<file path="config.mk">
export PLATFORM = ihp-sg13g2
export DESIGN_NAME = fetch_queue
export DESIGN_NICKNAME = d
export VERILOG_FILES = /design/src/rtl/fetch_queue.sv
export SDC_FILE = /design/constraint.sdc
export NUM_CORES = 1
export LEC_CHECK = 0
export BUFFER_PORTS_ARGS = -buffer_cell sg13g2_buf_2
export CORE_ASPECT_RATIO = 2
export CORE_MARGIN = 25
export CORE_UTILIZATION = 26
export CTS_CLUSTER_SIZE = 5
export DETAILED_ROUTE_END_ITERATION = 12
export GPL_TIMING_DRIVEN = 0
export SLEW_MARGIN = 20
export SYNTH_ARGS = -nofsm -noshare
export SYNTH_HDL_FRONTEND = slang
export SYNTH_SLANG_ARGS = --single-unit
</file>
<file path="constraint.sdc">
create_clock -name clk -period 7.75 [get_ports clk]
set_clock_uncertainty 0.15 [all_clocks]
set_input_delay 1.55 -clock clk [delete_from_list [all_inputs] [get_ports clk]]
set_output_delay 1.55 -clock clk [all_outputs]
set_load 0.05 [all_outputs]
</file>
<file path="src/rtl/fetch_queue.sv">
// fetch_queue: issues one instruction fetch per PC value and buffers responses in order toward decode.
// Optional macro FETCH_PERF_EN adds issue/flush/full-stall performance counters.
module fetch_queue #(
    parameter int unsigned ADDR_W = 32,
    parameter int unsigned DATA_W = 32,
    parameter int unsigned DEPTH  = 4
) (
    input  logic                     clk,
    input  logic                     rst,
    input  logic [ADDR_W-1:0]        pc_addr,
    output logic                     pc_enable,
    input  logic                     flush,
    output logic                     im_req,
    output logic [ADDR_W-1:0]        im_addr,
    input  logic [DATA_W-1:0]        im_rdata,
    input  logic                     im_rvalid,
    output logic                     id_valid,
    output logic [DATA_W-1:0]        id_inst,
    output logic [ADDR_W-1:0]        id_pc,
    input  logic                     id_ready,
    output logic [$clog2(DEPTH):0]   q_count
`ifdef FETCH_PERF_EN
    ,
    output logic [31:0]              perf_issue_cnt,
    output logic [31:0]              perf_flush_cnt,
    output logic [31:0]              perf_stall_cnt
`endif
);

    localparam int unsigned PTR_W = $clog2(DEPTH);
    localparam int unsigned CNT_W = PTR_W + 1;
    localparam int unsigned OCC_W = CNT_W + 1;

    logic [DATA_W-1:0] inst_q [DEPTH];
    logic [DATA_W-1:0] inst_d [DEPTH];
    logic [ADDR_W-1:0] pc_q   [DEPTH];
    logic [ADDR_W-1:0] pc_d   [DEPTH];
    logic [PTR_W-1:0]  head_q, head_d;
    logic [PTR_W-1:0]  tail_q, tail_d;
    logic [CNT_W-1:0]  count_q, count_d;
    logic              outstanding_q, outstanding_d;
    logic              drop_q, drop_d;
    logic [ADDR_W-1:0] req_pc_q, req_pc_d;

    logic [OCC_W-1:0]  occupancy;
    logic              has_room;
    logic              full;
    logic              resp;
    logic              issue;
    logic              push;
    logic              pop;

    // In-flight request counts against capacity; a same-cycle pop is not credited.
    assign occupancy = OCC_W'(count_q) + OCC_W'(outstanding_q);
    assign has_room  = occupancy < OCC_W'(DEPTH);
    assign full      = count_q == CNT_W'(DEPTH);
    assign resp      = outstanding_q && im_rvalid;
    assign issue     = !flush && has_room && (!outstanding_q || (im_rvalid && !drop_q));
    assign push      = resp && !drop_q && !flush;
    assign pop       = (count_q != '0) && id_ready && !flush;

    // Strobes are gated only at the outputs so reset never enters a flop's data cone.
    assign im_req    = issue && !rst;
    assign pc_enable = (issue || flush) && !rst;
    assign im_addr   = pc_addr;

    assign id_valid  = count_q != '0;
    assign id_inst   = inst_q[head_q];
    assign id_pc     = pc_q[head_q];
    assign q_count   = count_q;

    always_comb begin
        head_d        = head_q;
        tail_d        = tail_q;
        count_d       = count_q;
        outstanding_d = outstanding_q;
        drop_d        = drop_q;
        req_pc_d      = req_pc_q;
        inst_d        = inst_q;
        pc_d          = pc_q;

        if (flush) begin
            head_d  = '0;
            tail_d  = '0;
            count_d = '0;
        end else begin
            if (push) begin
                inst_d[tail_q] = im_rdata;
                pc_d[tail_q]   = req_pc_q;
                tail_d         = tail_q + PTR_W'(1);
            end
            if (pop) begin
                head_d = head_q + PTR_W'(1);
            end
            count_d = count_q + CNT_W'(push) - CNT_W'(pop);
        end

        // A response arriving under flush or drop is simply consumed.
        if (resp) begin
            drop_d = 1'b0;
        end else if (flush && outstanding_q) begin
            drop_d = 1'b1;
        end

        if (issue) begin
            outstanding_d = 1'b1;
            req_pc_d      = pc_addr;
        end else if (resp) begin
            outstanding_d = 1'b0;
        end
    end

    always_ff @(posedge clk or posedge rst) begin
        if (rst) begin
            head_q        <= '0;
            tail_q        <= '0;
            count_q       <= '0;
            outstanding_q <= 1'b0;
            drop_q        <= 1'b0;
            req_pc_q      <= '0;
            for (int i = 0; i < int'(DEPTH); i++) begin
                inst_q[i] <= '0;
                pc_q[i]   <= '0;
            end
        end else begin
            head_q        <= head_d;
            tail_q        <= tail_d;
            count_q       <= count_d;
            outstanding_q <= outstanding_d;
            drop_q        <= drop_d;
            req_pc_q      <= req_pc_d;
            inst_q        <= inst_d;
            pc_q          <= pc_d;
        end
    end

`ifdef FETCH_PERF_EN
    logic [31:0] perf_issue_q, perf_issue_d;
    logic [31:0] perf_flush_q, perf_flush_d;
    logic [31:0] perf_stall_q, perf_stall_d;

    always_comb begin
        perf_issue_d = perf_issue_q + 32'(issue);
        perf_flush_d = perf_flush_q + 32'(flush);
        perf_stall_d = perf_stall_q + 32'(!flush && !issue && full);
    end

    always_ff @(posedge clk or posedge rst) begin
        if (rst) begin
            perf_issue_q <= '0;
            perf_flush_q <= '0;
            perf_stall_q <= '0;
        end else begin
            perf_issue_q <= perf_issue_d;
            perf_flush_q <= perf_flush_d;
            perf_stall_q <= perf_stall_d;
        end
    end

    assign perf_issue_cnt = perf_issue_q;
    assign perf_flush_cnt = perf_flush_q;
    assign perf_stall_cnt = perf_stall_q;
`endif

endmodule

</file>
==> flow_summary.json, run 1 <==
{
  "outcome": "finished with violations",
  "violations": "max-fanout violations",
  "worstMarginPinSlew_ns": 0.647,
  "finalCritPeriodShare": 0.589,
  "grt_pass1_vias": 9034,
  "h-tree-depth": 4,
  "ys_seq_elements": 297,
  "utilization": 0.327,
  "area_delta_synth_final_pct": 24.8,
  "reg2regPathDepth": 8,
  "startpoint": "flush",
  "syn_avg_cell_area_um2": 30.5,
  "synth_compound_area_frac": 0.00407,
  "crit_path_start_kind": "input port",
  "timing.hold.worst_endpoint": "inst_q[51]",
  "wl_per_cell_um": 47.0,
  "dieWidth_um": 265,
  "syn_area_um2": 24100,
  "r2r_end": "inst_q[100]",
  "drv_fanout": 1,
  "path_class": "input port to output port",
  "swShare": 0.219,
  "post_cts_resize_count": 0,
  "synth.distinct_cells": 29,
  "clock_latency_ns": 0.31,
  "crit_cells": 9,
  "io_pins": 171,
  "intPower_w": 0.00455,
  "critical_path_buf_inv_count": 7,
  "cp_common_cell": "buf_2",
  "worstHoldPathType": "flop to flop",
  "drcViolationCount": 0,
  "synth_xor_area_frac": 0.00241,
  "p_sw_w": 0.00127,
  "p_leak_nw": 4120,
  "gp_congestion": 0.528,
  "synthSimpleGateAreaFrac": 0.0138,
  "fin_nets": 1206,
  "syn_inst": 789,
  "grt_use_total": 0.0562,
  "drt_wl_total_mm": 53.6,
  "layout-drive-gt1-share": 0.268,
  "r2r-start": "drop_q",
  "slowest_stage": "buf_1",
  "vias": 7748,
  "clock-sinks": 297,
  "whs_path_depth": 1,
  "multi_input_area_um2": 8170,
  "nFillCells": 5596,
  "critical_path.max_stage_delay_ns": 0.29,
  "hpwlAfterDp_mm": 41.0,
  "seq_power_share": 0.466,
  "die_h_um": 480,
  "critical_path_arrival_ns": 2.87,
  "tns_ns": 0,
  "overflow": 0,
  "ff_latch_area_um2": 14500,
  "clock_power_share": 0.364,
  "initial_core_util": 0.262,
  "ctsHoldBuffers": 0,
  "post-cts-setup-buffer-count": 0,
  "tap_cells": 0,
  "slew_headroom": 0.742,
  "rows": 113,
  "period_needed_ns": 4.57,
  "cp_cell_sequence": "buf_2, buf_2, buf_1, nand3b_1, buf_4, buf_4, buf_1, nor2_1, buf_2",
  "cts_tree": "built",
  "end_kind": "output port",
  "hold_viol_final": 0,
  "cts-buffers-inserted": 77,
  "power.total_w": 0.00582,
  "synth_mux_area_frac": 0.319,
  "seq_area_frac_synth": 0.605,
  "cts_root_buffer": "buf_16",
  "drt-pass1-iter-count": 4,
  "synth_comb_area_leader": "multiplexers",
  "critPathMaxFanout": 8,
  "drt_iter0_markers": 311,
  "grt_pass1_wl_mm": 77.1,
  "via_per_inst": 6.80,
  "antenna_found_initial": 0,
  "dp.cells": 1058,
  "yosysWarnings": 1,
  "hold_ws_ns": 0.164,
  "core_um2": 91600,
  "cap_violations": 0,
  "syn-num-nets": 858,
  "setup_viol": 0,
  "slew_viol_final": 0,
  "rsz0062_at_grt": "no",
  "ir_drop_mv": 1.54,
  "max_freq_mhz": 219,
  "combPwrFrac": 0.169,
  "p_per_area_nw_per_um2": 194,
  "r2r_slack_ns": 5.55,
  "portBuffers": 169,
  "die-area_um2": 127000,
  "min-delay-start": "inst_q[51]",
  "clock_path_buffers": 3,
  "cts.reportedPaths.clkPinSlew_ns": 0.02,
  "grt_max_degree": 17,
  "worstPathRequired_ns": 6.05,
  "crit_family": "buffers and inverters",
  "finalNonFillerCells": 1140,
  "postRouteAntennaNets": 0,
  "antenna_cells": 0
}
registers in the layout, summed over array words and instances (netlist names):
name,flops
head_q,2
tail_q,2
outstanding_q,1
inst_q,128
drop_q,1
q_count,3
pc_q,128
req_pc_q,32
routing by layer:
| layer | part of all wire | global-route usage | vias to the layer above | wire length [um] |
|---|---|---|---|---|
| Metal1 | - | - | 3934 | - |
| Metal3 | 0.43 | 0.0857 | 29 | 22800 |
| Metal2 | 0.57 | 0.144 | 3785 | 30500 |
| Metal5 | 0 | 0 | - | 0 |
| Metal4 | 0.0037 | 0.000471 | 0 | 198 |
cell type report:
cell class | count | area share
plain buffers | 85 | 0.0432
clock buffers | 82 | 0.123
repair buffers | 269 | 0.0753
inverters | 7 | 0.00127
flip-flops and latches | 297 | 0.485
multi-input cells | 400 | 0.272
power by group through the flow:
stage                     sequential, W  clock, W  combinational (W)
after floorplan                 0.00271         0           0.000734
after global placement          0.00277         0           0.000983
after detailed placement        0.00273         0            0.00101
after CTS                       0.00272   0.00214            0.00102
after global routing            0.00275   0.00221            0.00106
final                           0.00272   0.00212           0.000986
Yosys cell counts (all sizes together):
cell type | number | area share
and2 | 1 | 0.00038
nand2b | 2 | 0.00075
nor3 | 4 | 0.0021
a21o | 3 | 0.0016
mux4 | 64 | 0.10
and3 | 1 | 0.00053
nor2b | 1 | 0.00053
mux2 | 289 | 0.22
and4 | 1 | 0.00060
nor4 | 2 | 0.0014
a21oi | 2 | 0.00075
xor2 | 2 | 0.0012
nand4 | 1 | 0.00045
o21ai | 3 | 0.0011
inv | 7 | 0.0016
xnor2 | 2 | 0.0012
nor2 | 11 | 0.0033
dfrbpq | 297 | 0.60
nand3b | 2 | 0.0011
nand2 | 4 | 0.0012
a221oi | 1 | 0.00060
buf | 85 | 0.054
nand3 | 4 | 0.0015
cells in the final DEF (no fill, tap or decap), drive strengths merged:
cell type / n
a21o: 3
o21ai: 3
and2: 1
nor3: 4
xor2: 2
and3: 1
nand4: 1
nor4: 2
mux2: 289
mux4: 64
dfrbpq: 297
nand3: 4
nand3b: 2
buf: 436
and4: 1
nand2b: 2
nand2: 4
nor2: 11
nor2b: 1
a21oi: 2
xnor2: 2
a221oi: 1
inv: 7
worst max path at each step:
stage                      to  slack (ns)
floorplan              drop_q        0.83
global placement    inst_q[3]       -1.08
detailed placement     im_req        3.14
CTS                    im_req        3.13
global route           im_req        3.04
finish                 im_req        3.18
cells by family after synthesis:
kind of cell,Yosys count
AO/OA/AOI/OAI,9
multiplexers,353
AND/OR/NAND/NOR,34
flip-flops,297
buffers and inverters,92
XOR/XNOR,4
through the flow:
step                cell area [um^2]  setup slack (ns)
CTS                            30000              3.13
floorplan                      24100             0.833
detailed placement             26300              3.14
global placement               25600             -1.08
global route                   30000              3.04
finish                         30000              3.18
Power figures use the tool's default switching activity.
==> run 2: changes to the inputs <==
==> constraint.sdc (replaced) <==
create_clock -name clk -period 4.28 [get_ports clk]
set_clock_uncertainty 0.15 [all_clocks]
set_input_delay 0.856 -clock clk [delete_from_list [all_inputs] [get_ports clk]]
set_output_delay 0.856 -clock clk [all_outputs]
set_load 0.05 [all_outputs]
==> run 2 against run 1 <==
The flow still finishes with violations (max-fanout violations). Die area unchanged. Clock power increased by 80%. Highest routed layer is now Metal5. First-iteration DRC count decreased by 12%. Design area about the same. Clock-buffer cell count unchanged. Power increased by 81%. Global-route usage about the same. Via count increased by 0.27%. Flip-flop and latch count unchanged. Sequential share of layout area about the same. Core utilization about the same. Combinational power increased by 81%.
==> flow_summary.json, run 2 (synthesis gave the netlist of run 1 again) <==
{
  "outcome": "finished with violations",
  "violations": "max-fanout violations",
  "crit_family": "buffers and inverters",
  "ir_drop_mv": 3.51,
  "rsz0062_at_grt": "no",
  "postRouteAntennaNets": 0,
  "grt_pass1_wl_mm": 76.4,
  "slew_headroom": 0.755,
  "worstHoldPathType": "flop to flop",
  "drt_iter0_markers": 275,
  "utilization": 0.327,
  "wl_metal2_mm": 31.0,
  "rows": 113,
  "crit_end": "id_pc[29]",
  "layout-drive-gt1-share": 0.269,
  "critical_path.max_stage_delay_ns": 0.46,
  "io_pins": 171,
  "reg2regPathDepth": 8,
  "grt_max_degree": 17,
  "wl_metal4_um": 356,
  "cap_violations": 0,
  "max_freq_mhz": 303,
  "p_leak_nw": 4120,
  "portBuffers": 169,
  "wl_metal3_mm": 22.0,
  "post_cts_resize_count": 0,
  "critical_path_arrival_ns": 2.29,
  "die-area_um2": 127000,
  "post-cts-setup-buffer-count": 0,
  "drt_wl_total_mm": 53.4,
  "cp_cell_sequence": "buf_1, buf_2, buf_1, buf_2, buf_1, mux4_1, buf_2",
  "die_h_um": 480,
  "mostFrequentLayoutCell": "dfrbpq_1",
  "cts_root_buffer": "buf_16",
  "grt_use_total": 0.0557,
  "via_per_inst": 6.83,
  "grt_pass1_vias": 8815,
  "antenna_cells": 0,
  "clock_latency_ns": 0.32,
  "hold_viol_final": 0,
  "nFillCells": 5604,
  "largest_registers": "inst_q (128), pc_q (128), req_pc_q (32)",
  "r2r_slack_ns": 2.10,
  "whs_path_depth": 1,
  "slowest_stage": "buf_1",
  "seq_power_share": 0.467,
  "gp_congestion": 0.527,
  "combPwrFrac": 0.169,
  "critical_path_buf_inv_count": 6,
  "intPower_w": 0.00823,
  "multi_input_area_um2": 8170,
  "grt-busiest-layer": "Metal2",
  "r2r-start": "drop_q",
  "layout_common_cells": "297 x dfrbpq_1, 289 x mux2_1, 185 x buf_2, 132 x buf_1, 87 x buf_16",
  "worstMarginPinSlew_ns": 0.614,
  "p_sw_w": 0.00229,
  "period_needed_ns": 3.30,
  "area_delta_synth_final_pct": 24.7,
  "end_kind": "output port",
  "drcViolationCount": 0,
  "use_metal3": 0.0813,
  "core_um2": 91600,
  "wl_per_cell_um": 46.9,
  "hpwlAfterDp_mm": 41.2,
  "setup_viol": 0,
  "initial_core_util": 0.262,
  "crit_path_start_kind": "flop",
  "tap_cells": 0,
  "worstPathRequired_ns": 3.27,
  "critPathMaxFanout": 8,
  "ff_latch_area_um2": 14500,
  "vias": 7769,
  "drv_fanout": 1,
  "path_class": "flop to output port",
  "drt-pass1-iter-count": 4,
  "antenna_found_initial": 0,
  "dp.cells": 1055,
  "clock_path_buffers": 3,
  "cts.reportedPaths.clkPinSlew_ns": 0.02,
  "cts-buffers-inserted": 77,
  "clock_power_share": 0.363,
  "h-tree-depth": 4,
  "ctsHoldBuffers": 0,
  "slew_viol_final": 0,
  "grt.metal4_usage": 0,
  "dieWidth_um": 265,
  "cts_tree": "built",
  "clock-sinks": 297,
  "startpoint": "head_q[1]",
  "r2r_end": "inst_q[99]",
  "finalNonFillerCells": 1137,
  "finalCritPeriodShare": 0.771,
  "crit_cells": 7,
  "overflow": 0,
  "fin_nets": 1203,
  "p_per_area_nw_per_um2": 351,
  "grtUsagemetal2": 0.148,
  "swShare": 0.218
}
run 2: final cells by class:
cell class                 instances  area share
buffer                            85      0.0432
clock buffer                      82       0.123
inverter                           7     0.00133
multi-input combinational        400       0.272
sequential                       297       0.485
timing repair buffer             266      0.0746
run 2: worst min-delay path by stage:
stage | start | slack, ns | endpoint
2_1_floorplan | drop_q | 0.13 | drop_q
3_3_place_gp | drop_q | 0.15 | drop_q
3_5_place_dp | drop_q | 0.16 | drop_q
4_1_cts | drop_q | 0.16 | drop_q
5_1_grt | pc_q[96] | 0.17 | pc_q[96]
6_report | inst_q[15] | 0.16 | inst_q[15]
run 2: power by group through the flow:
stage	sequential (W)	clock (W)	combinational, W
after floorplan	0.00488	0	0.00133
after global placement	0.00496	0	0.00178
after detailed placement	0.00495	0	0.00182
after CTS	0.00493	0.00385	0.00184
after global routing	0.00498	0.00399	0.00192
final	0.00492	0.00382	0.00178
run 2: metrics by stage:
step           setup TNS, ns  cell area (um^2)  setup slack, ns  power, W  hold slack, ns
2_1_floorplan              0             24100            0.535   0.00621           0.131
3_3_place_gp         -126.00             25600           -0.557   0.00674           0.147
3_5_place_dp               0             26300             1.09   0.00677           0.157
4_1_cts                    0             30000            0.784    0.0106           0.163
5_1_grt                    0             30000            0.634    0.0109           0.171
6_report                   0             30000            0.979    0.0105           0.162
run 2: per-layer routing:
layer   share of wire  vias to the layer above
Metal1              -                     3916
Metal2           0.58                     3795
Metal4         0.0067                        2
Metal5        0.00011                        -
Metal3           0.41                       56
run 2: worst reg2reg max path: stages (launching register included):
cell and delay [ns]:
dfrbpq_1 0.19, nor2b_2 0.09, nand2_1 0.12, nor4_2 0.14, buf_8 0.13, buf_1 0.48
buf_16 0.21, buf_1 0.30, mux2_1 0.24
==> run 3: changes to the inputs <==
==> constraint.sdc (replaced) <==
create_clock -name clk -period 3.2 [get_ports clk]
set_clock_uncertainty 0.15 [all_clocks]
set_input_delay 0.64 -clock clk [delete_from_list [all_inputs] [get_ports clk]]
set_output_delay 0.64 -clock clk [all_outputs]
set_load 0.05 [all_outputs]
==> run 3 against run 2 <==
The run still ends with max-fanout violations unresolved. Combinational power increased by 35%. Cell count unchanged. Die area unchanged. Sequential share of layout area about the same. Via count increased by 0.80%. Wire length increased by 0.20%. Flip-flop and latch count unchanged. Highest routed layer is now Metal4. Clock-buffer cell count unchanged. Setup slack got worse by 0.62 ns. Clock power increased by 34%. Global-route usage about the same.
==> flow_summary.json, run 3 (synthesis gave the netlist of run 1 again) <==
{
  "outcome": "finished with violations",
  "violations": "max-fanout violations",
  "hold_viol_final": 0,
  "cts.reportedPaths.clkPinSlew_ns": 0.02,
  "wl_per_cell_um": 47.0,
  "postRouteAntennaNets": 0,
  "grt_max_degree": 17,
  "critical_path_arrival_ns": 2.05,
  "path_class": "flop to output port",
  "rows": 113,
  "initial_core_util": 0.262,
  "worstMarginPinSlew_ns": 0.663,
  "critPathMaxFanout": 8,
  "p_leak_nw": 4120,
  "grt_pass1_vias": 8930,
  "utilization": 0.327,
  "ctsHoldBuffers": 0,
  "worstPathRequired_ns": 2.41,
  "cts_tree": "built",
  "dieWidth_um": 265,
  "slew_headroom": 0.736,
  "drt-pass1-iter-count": 4,
  "grt_use_total": 0.0559,
  "setup_viol": 0,
  "antenna_found_initial": 0,
  "area_delta_synth_final_pct": 24.7,
  "rsz0062_at_grt": "no",
  "drt_iter0_markers": 310,
  "worstHoldPathType": "flop to flop",
  "period_needed_ns": 2.84,
  "power.total_w": 0.0141,
  "die-area_um2": 127000,
  "ir_drop_mv": 6.20,
  "via_per_inst": 6.89,
  "drcViolationCount": 0,
  "h-tree-depth": 4,
  "drt_wl_total_mm": 53.5,
  "clock_path_buffers": 3,
  "cap_violations": 0,
  "layout-drive-gt1-share": 0.272,
  "overflow": 0,
  "max_freq_mhz": 352,
  "largest_registers": "inst_q (128), pc_q (128), req_pc_q (32)",
  "drv_fanout": 1,
  "cts_root_buffer": "buf_16",
  "grt_pass1_wl_mm": 76.8,
  "vias": 7831,
  "p_per_area_nw_per_um2": 470,
  "io_pins": 171,
  "end_kind": "output port",
  "nFillCells": 5630,
  "tap_cells": 0,
  "crit_path_start_kind": "flop",
  "fin_nets": 1202,
  "cts-buffers-inserted": 77,
  "slew_viol_final": 0,
  "hpwlAfterDp_mm": 41.4,
  "mostFrequentLayoutCell": "dfrbpq_1",
  "finalCritPeriodShare": 0.887,
  "core_um2": 91600,
  "tns_ns": 0,
  "portBuffers": 169,
  "clock-sinks": 297,
  "clock_latency_ns": 0.31,
  "layout_common_cells": "297 x dfrbpq_1, 289 x mux2_1, 188 x buf_2, 128 x buf_1, 87 x buf_16",
  "die_h_um": 480,
  "gp_congestion": 0.526,
  "r2r_slack_ns": 1.00
}
-- run 3: metrics by stage --
step	area (um^2)	std cells	hold WS [ns]	setup WS, ns
6_report	30000	1137	0.158	0.363
4_1_cts	30000	1136	0.154	0.0760
5_1_grt	30000	1136	0.168	0.0806
2_1_floorplan	24100	789	0.131	0.906
3_3_place_gp	25600	958	0.143	0.239
3_5_place_dp	26300	1054	0.148	0.289
-- run 3: metal layers --
metal | vias up | routed length [um] | global-route usage
Metal2 | 3863 | 30600 | 0.145
Metal4 | 0 | 462 | 0.000875
Metal5 | - | 0 | 0
Metal1 | 3920 | - | -
Metal3 | 48 | 22400 | 0.0836
-- run 3: area by class of cell --
cell class | count | area (um^2) | share of cell area
inverter | 7 | 43.5 | 0.00145
buffer | 85 | 1300 | 0.0432
antenna | 1 | 5.44 | 0.000181
timing repair buffer | 265 | 2240 | 0.0745
clock buffer | 82 | 3700 | 0.123
multi-input combinational | 400 | 8170 | 0.272
sequential | 297 | 14500 | 0.485
-- run 3: what timing repair did --
action	CTS	global route
resized for setup	2	1
setup endpoints to repair	9	2
endpoints found under the hold margin	0	0
setup buffers	0	0
-- run 3: final timing paths --
kind,startpoint,endpoint,depth (start not counted)
max,head_q[0],id_inst[27],7
min reg2reg,drop_q,drop_q,2
min,drop_q,drop_q,2
max reg2reg,drop_q,pc_q[111],8
max in group asynchronous,rst,req_pc_q[13],8
min in group asynchronous,rst,pc_q[1],4
-- run 3: worst max-delay path, stage by stage, from the launching register on --
cell	delay, ns
dfrbpq_1	0.16
buf_1	0.11
buf_2	0.16
buf_1	0.35
buf_4	0.23
buf_2	0.25
mux4_1	0.31
buf_2	0.15
-- run 3: report_power, final --
group	total (W)	internal, W	switching, W
Combinational	0.00240	0.00109	0.00131
Sequential	0.00658	0.00624	0.000346
Clock	0.00513	0.00369	0.00144
